**config.mk**
```make
export PLATFORM = ihp-sg13g2
export DESIGN_NAME = reg_file
export DESIGN_NICKNAME = d
export VERILOG_FILES = /design/src/rtl/reg_file.sv
export SDC_FILE = /design/constraint.sdc
export NUM_CORES = 2
export LEC_CHECK = 0
export BUFFER_PORTS_ARGS = -buffer_cell sg13g2_buf_1
export CAP_MARGIN = 5
export CELL_PAD_IN_SITES_DETAIL_PLACEMENT = 1
export CELL_PAD_IN_SITES_GLOBAL_PLACEMENT = 2
export CORE_MARGIN = 18
export CORE_UTILIZATION = 49
export CTS_CLUSTER_DIAMETER = 150
export DETAILED_ROUTE_END_ITERATION = 8
export PLACE_DENSITY = 0.94
export SYNTH_ARGS = -nofsm -noshare
export SYNTH_HDL_FRONTEND = slang
export SYNTH_SLANG_ARGS = --single-unit
export TNS_END_PERCENT = 10
```
**constraint.sdc**
```tcl
create_clock -name clk -period 1.7 [get_ports clk]
set_clock_uncertainty 0.05 [all_clocks]
set_input_delay 0.34 -clock clk [delete_from_list [all_inputs] [get_ports clk]]
set_output_delay 0.34 -clock clk [all_outputs]
set_load 0.01 [all_outputs]
```
**src/rtl/reg_file.sv**
```systemverilog
// ============================================================================
//  Module   : reg_file
//  Purpose  : 32x32 register file, two async read ports, one sync write port,
//             with written-since-reset bitmap and committed-write counter.
//  Option   : REG_FILE_BYPASS_EN enables same-cycle write-through on reads.
//  Revision : 1.0
// ============================================================================
`default_nettype none

module reg_file #(
   parameter int DATA_W = 32,
   parameter int ADDR_W = 5,
   parameter int CNT_W  = 16
) (
   input  logic              clk,
   input  logic              rst_n,
   input  logic [ADDR_W-1:0] readReg1,
   input  logic [ADDR_W-1:0] readReg2,
   input  logic              RegWrite,
   input  logic [ADDR_W-1:0] writeReg,
   input  logic [DATA_W-1:0] writeData,
   output logic [DATA_W-1:0] readData1,
   output logic [DATA_W-1:0] readData2,
   output logic              written1,
   output logic              written2,
   output logic [CNT_W-1:0]  writeCount
);

   localparam int DEPTH = 2**ADDR_W;

   logic [DATA_W-1:0] regs_q [DEPTH];
   logic [DEPTH-1:0]  written_q;
   logic [DEPTH-1:0]  written_d;
   logic [CNT_W-1:0]  count_q;
   logic [CNT_W-1:0]  count_d;
   logic              w_commit;

   // Written as a pure AND so an X address/data with RegWrite=0 stays inert.
   assign w_commit = RegWrite && (writeReg != '0);

   always_comb begin
      written_d = written_q;
      count_d   = count_q;
      if (w_commit) begin
         written_d[writeReg] = 1'b1;
         count_d             = count_q + CNT_W'(1);
      end
   end

   always_ff @(posedge clk or negedge rst_n) begin
      if (!rst_n) begin
         for (int i = 0; i < DEPTH; i++) begin
            regs_q[i] <= '0;
         end
         written_q <= '0;
         count_q   <= '0;
      end else begin
         if (w_commit) begin
            regs_q[writeReg] <= writeData;
         end
         written_q <= written_d;
         count_q   <= count_d;
      end
   end

   generate
      for (genvar p = 0; p < 2; p++) begin : g_port
         logic [ADDR_W-1:0] raddr;
         logic [DATA_W-1:0] rdata;
         logic              rwritten;

         assign raddr = (p == 0) ? readReg1 : readReg2;

         always_comb begin
            rdata    = '0;
            rwritten = 1'b0;
            if (raddr != '0) begin
               rdata    = regs_q[raddr];
               rwritten = written_q[raddr];
`ifdef REG_FILE_BYPASS_EN
               if (w_commit && (writeReg == raddr)) begin
                  rdata    = writeData;
                  rwritten = 1'b1;
               end
`endif
            end
         end
      end
   endgenerate

   assign readData1  = g_port[0].rdata;
   assign readData2  = g_port[1].rdata;
   assign written1   = g_port[0].rwritten;
   assign written2   = g_port[1].rwritten;
   assign writeCount = count_q;

endmodule

`default_nettype wire

```
==> metrics.md <==
| Metric | Value |
|---|---|
| Pwr dens | `631 nW/um2` |
| H-tree lvl count | `5` |
| Placer Congestion | `0.534` |
| Fin crit share | `1.34` |
| CP Max Fanout | `6` |
| Clock Sinks | `1040` |
| Failing checks | `max-fanout violations, negative setup slack` |
| Crit path largest cell delay | `410 ps` |
| First-pass GRT wire length | `435000 um` |
| Filler cell count | `11.0k` |
| Fmax | `440 MHz` |
| Area of the multi-input gates | `46200 um2` |
| ANT nets after route | `0` |
| Max-fanout violation count | `1` |
| Layout Nets | `4902` |
| Largest net degree at the start of global routing | `17` |
| CP cell instances | `buf_2 -> buf_8 -> buf_16 -> nand3b_1 -> buf_2 -> nor2_2 -> nor4_2 -> buf_2 -> a22oi_1 -> o21ai_1 -> buf_2` |
| Final hold slack | `152 ps` |
| Slew HR | `0.782` |
| Syn Nets | `3906` |
| CTS tree | `done` |
| Crit path buf inv count | `6` |
| DR iter-0 viols | `4463` |
| Req. time, crit path | `1310 ps` |
| Skew-Pair Late Insertion Delay | `420 ps` |
| RSZ-0062 raised after global routing | `true` |
| GR Overflow Total | `0` |
| # Taps | `0` |
| Syn Area/Cell | `26.9 um2` |
| Initial Util | `0.493` |
| Root buffer cell | `buf_16` |
| Synth Instances | `3856` |
| Status | `finished with violations` |
| Total Die Area | `246000 um2` |
| Dpl hpwl | `209000 um` |
| CP startpoint kind | `primary input` |
| CP max-delay cell | `o21ai_1` |
| Count of cell types in the netlist | `36` |
| Drt wl/cell | `65.2 um` |
| Final Hold Vio Count | `0` |
| Hold_buf cts | `0` |
| Design area | `124000 um2` |
| Placed cell area | `113000 um2` |
| Core ar. | `210000 um2` |
| Delay-heaviest family, CP | `buffers and inverters` |
| Share of cells above drive strength 1 | `0.214` |
| Top-level I/O count | `132` |
| Slew @ Worst Pin | `546 ps` |
| Vias in the first global route | `43.3k` |
| Seq/Total Area, Yosys | `0.492` |
| Bufs on Longest Clock Path | `4` |
| Number of synthesized register bits | `1040` |
| CP Class | `in2out` |
| Final setup vio count | `66` |
| Util after Layout | `0.589` |
| DR vias | `43.7k` |
| Crit path DAT | `1880 ps` |
| Peak VDD IR | `14.5 mV` |
| Initial DRT Pass Iterations | `5` |
| Register area | `51000 um2` |
| Via/cell ratio | `9.00` |
| Synthesized area | `104000 um2` |
| Rows | `121` |
| CTS clk-pin slew, worst paths | `20 ps` |
| CP endpoint kind | `output pin` |
| Port buffer count | `131` |
| Number of synthesis warnings | `1` |
| Die Span X | `496 um` |
| Layout Area Growth over Synthesis | `19.5%` |
| Final min period | `2270 ps` |
| TritonCTS buffer count | `179` |
| Max_cap viols | `0` |
| Worst Setup Slack, final | `-572 ps` |
| Worst path most repeated cell | `buf_2` |
| Max Slew Vio Count | `0` |
| Drt drc | `0` |
| GRT Total Usage | `0.160` |
| Die height | `496 um` |
| Min-Delay Path Class | `in2reg` |
| Final wirelength | `317000 um` |
| Initial antenna violation count | `3` |
| Pleak | `6.15 uW` |
-- final timing paths --
path,startpoint,end,slack [ps],depth (start not counted)
min,writeData[28],regs_q[92],150,2
max reg2reg,writeCount[2],writeCount[15],330,5
min in group asynchronous,rst_n,regs_q[414],370,4
max,readReg1[2],readData1[9],-570,11
max in group asynchronous,rst_n,regs_q[454],700,7
min reg2reg,written_q[0],written_q[0],190,0
-- placed cells by master (no fill, tap or decap), drive strengths merged --
cell type and instances:
or3 6, inv 12, and3 2, nand2 94, or2 32, nand4 8, a221oi 33, xnor2 13
o21ai 63, buf 1478, nand2b 32, nand3 8, a21o 5, and2 19, nor4 15, mux2 1238
and4 5, a21oi 15, nand3b 4, nor2 88, dfrbpq 1040, xor2 3, a22oi 150, nor2b 23
mux4 453, antennanp 2, nor3 13
-- flip-flops by register name, summed over array words and instances (netlist names) --
| signal | flops |
|---|---|
| writeCount | 16 |
| regs_q | 992 |
| written_q | 32 |
-- cells in the mapped netlist --
| library cell | n | area [um2] |
|---|---|---|
| a22oi_1 | 150 | 1630 |
| inv_1 | 9 | 49.0 |
| mux2_1 | 1238 | 22500 |
| nand2b_1 | 30 | 272 |
| o21ai_1 | 63 | 572 |
| dfrbpq_1 | 1040 | 50900 |
| and4_1 | 5 | 72.6 |
| nand2b_2 | 2 | 29.0 |
| buf_4 | 123 | 1790 |
| or3_1 | 6 | 76.2 |
| and2_1 | 19 | 172 |
| buf_1 | 151 | 1100 |
| nand4_1 | 8 | 87.1 |
| nor2_1 | 87 | 631 |
| nor3_1 | 11 | 99.8 |
| xor2_1 | 3 | 43.5 |
| buf_8 | 132 | 3110 |
| nor2_2 | 1 | 10.9 |
| nand2_2 | 2 | 21.8 |
| mux4_1 | 453 | 17300 |
| nor4_1 | 13 | 142 |
| a221oi_1 | 33 | 479 |
| a21o_1 | 5 | 63.5 |
| inv_2 | 3 | 21.8 |
| buf_2 | 75 | 680 |
| and3_1 | 2 | 25.4 |
| buf_16 | 1 | 45.4 |
| nand3b_1 | 4 | 50.8 |
| a21oi_1 | 15 | 136 |
| nand3_1 | 8 | 72.6 |
| or2_1 | 32 | 290 |
| nor2b_1 | 23 | 209 |
| nor3_2 | 2 | 32.7 |
| xnor2_1 | 13 | 189 |
| nand2_1 | 92 | 668 |
| nor4_2 | 2 | 43.5 |
-- what timing repair did --
| action | 4_1_cts | 5_1_grt |
|---|---|---|
| gates resized for setup | 220 | 112 |
| pin swaps | 71 | 50 |
| endpoints found under the setup margin | 66 | 66 |
| setup buffers | 15 | 27 |
-- layout make-up --
| class | count | area share |
|---|---|---|
| Antenna cell | 2 | 0.0000879 |
| Clock buffer | 181 | 0.0663 |
| Inverter | 12 | 0.000601 |
| Multi-Input combinational cell | 2322 | 0.373 |
| Sequential cell | 1040 | 0.412 |
| Timing Repair Buffer | 1297 | 0.148 |
-- per-layer routing --
layer | part of all wire | GRT usage | routed length [um]
Metal3 | 0.41 | 0.237 | 130000
Metal5 | 0.0038 | 0.00101 | 1190
Metal4 | 0.086 | 0.0211 | 27400
Metal2 | 0.50 | 0.400 | 158000
-- power breakdown --
| group | switching, uW | internal [uW] | total, uW |
|---|---|---|---|
| Sequential | 3090 | 39400 | 42500 |
| Clock | 8350 | 15500 | 23900 |
| Combinational | 4920 | 6830 | 11700 |
-- through the flow --
step,setup slack (ps),cells,setup TNS (ps),power [uW]
global route,-614,4854,-25740,79500
CTS,-553,4828,-21760,77100
global placement,-732,4633,-24730,52000
detailed placement,-796,4635,-26170,52800
finish,-572,4854,-20830,78100
floorplan,31.9,3856,0,48400
-- kinds of logic after synthesis --
kind of cell    synth area share
simple gates              0.0290
xor+xnor                 0.00224
compound gates            0.0278
mux                        0.384
flops                      0.492
buf+inv                   0.0656
No activity file was read; power rests on OpenSTA's default activity.
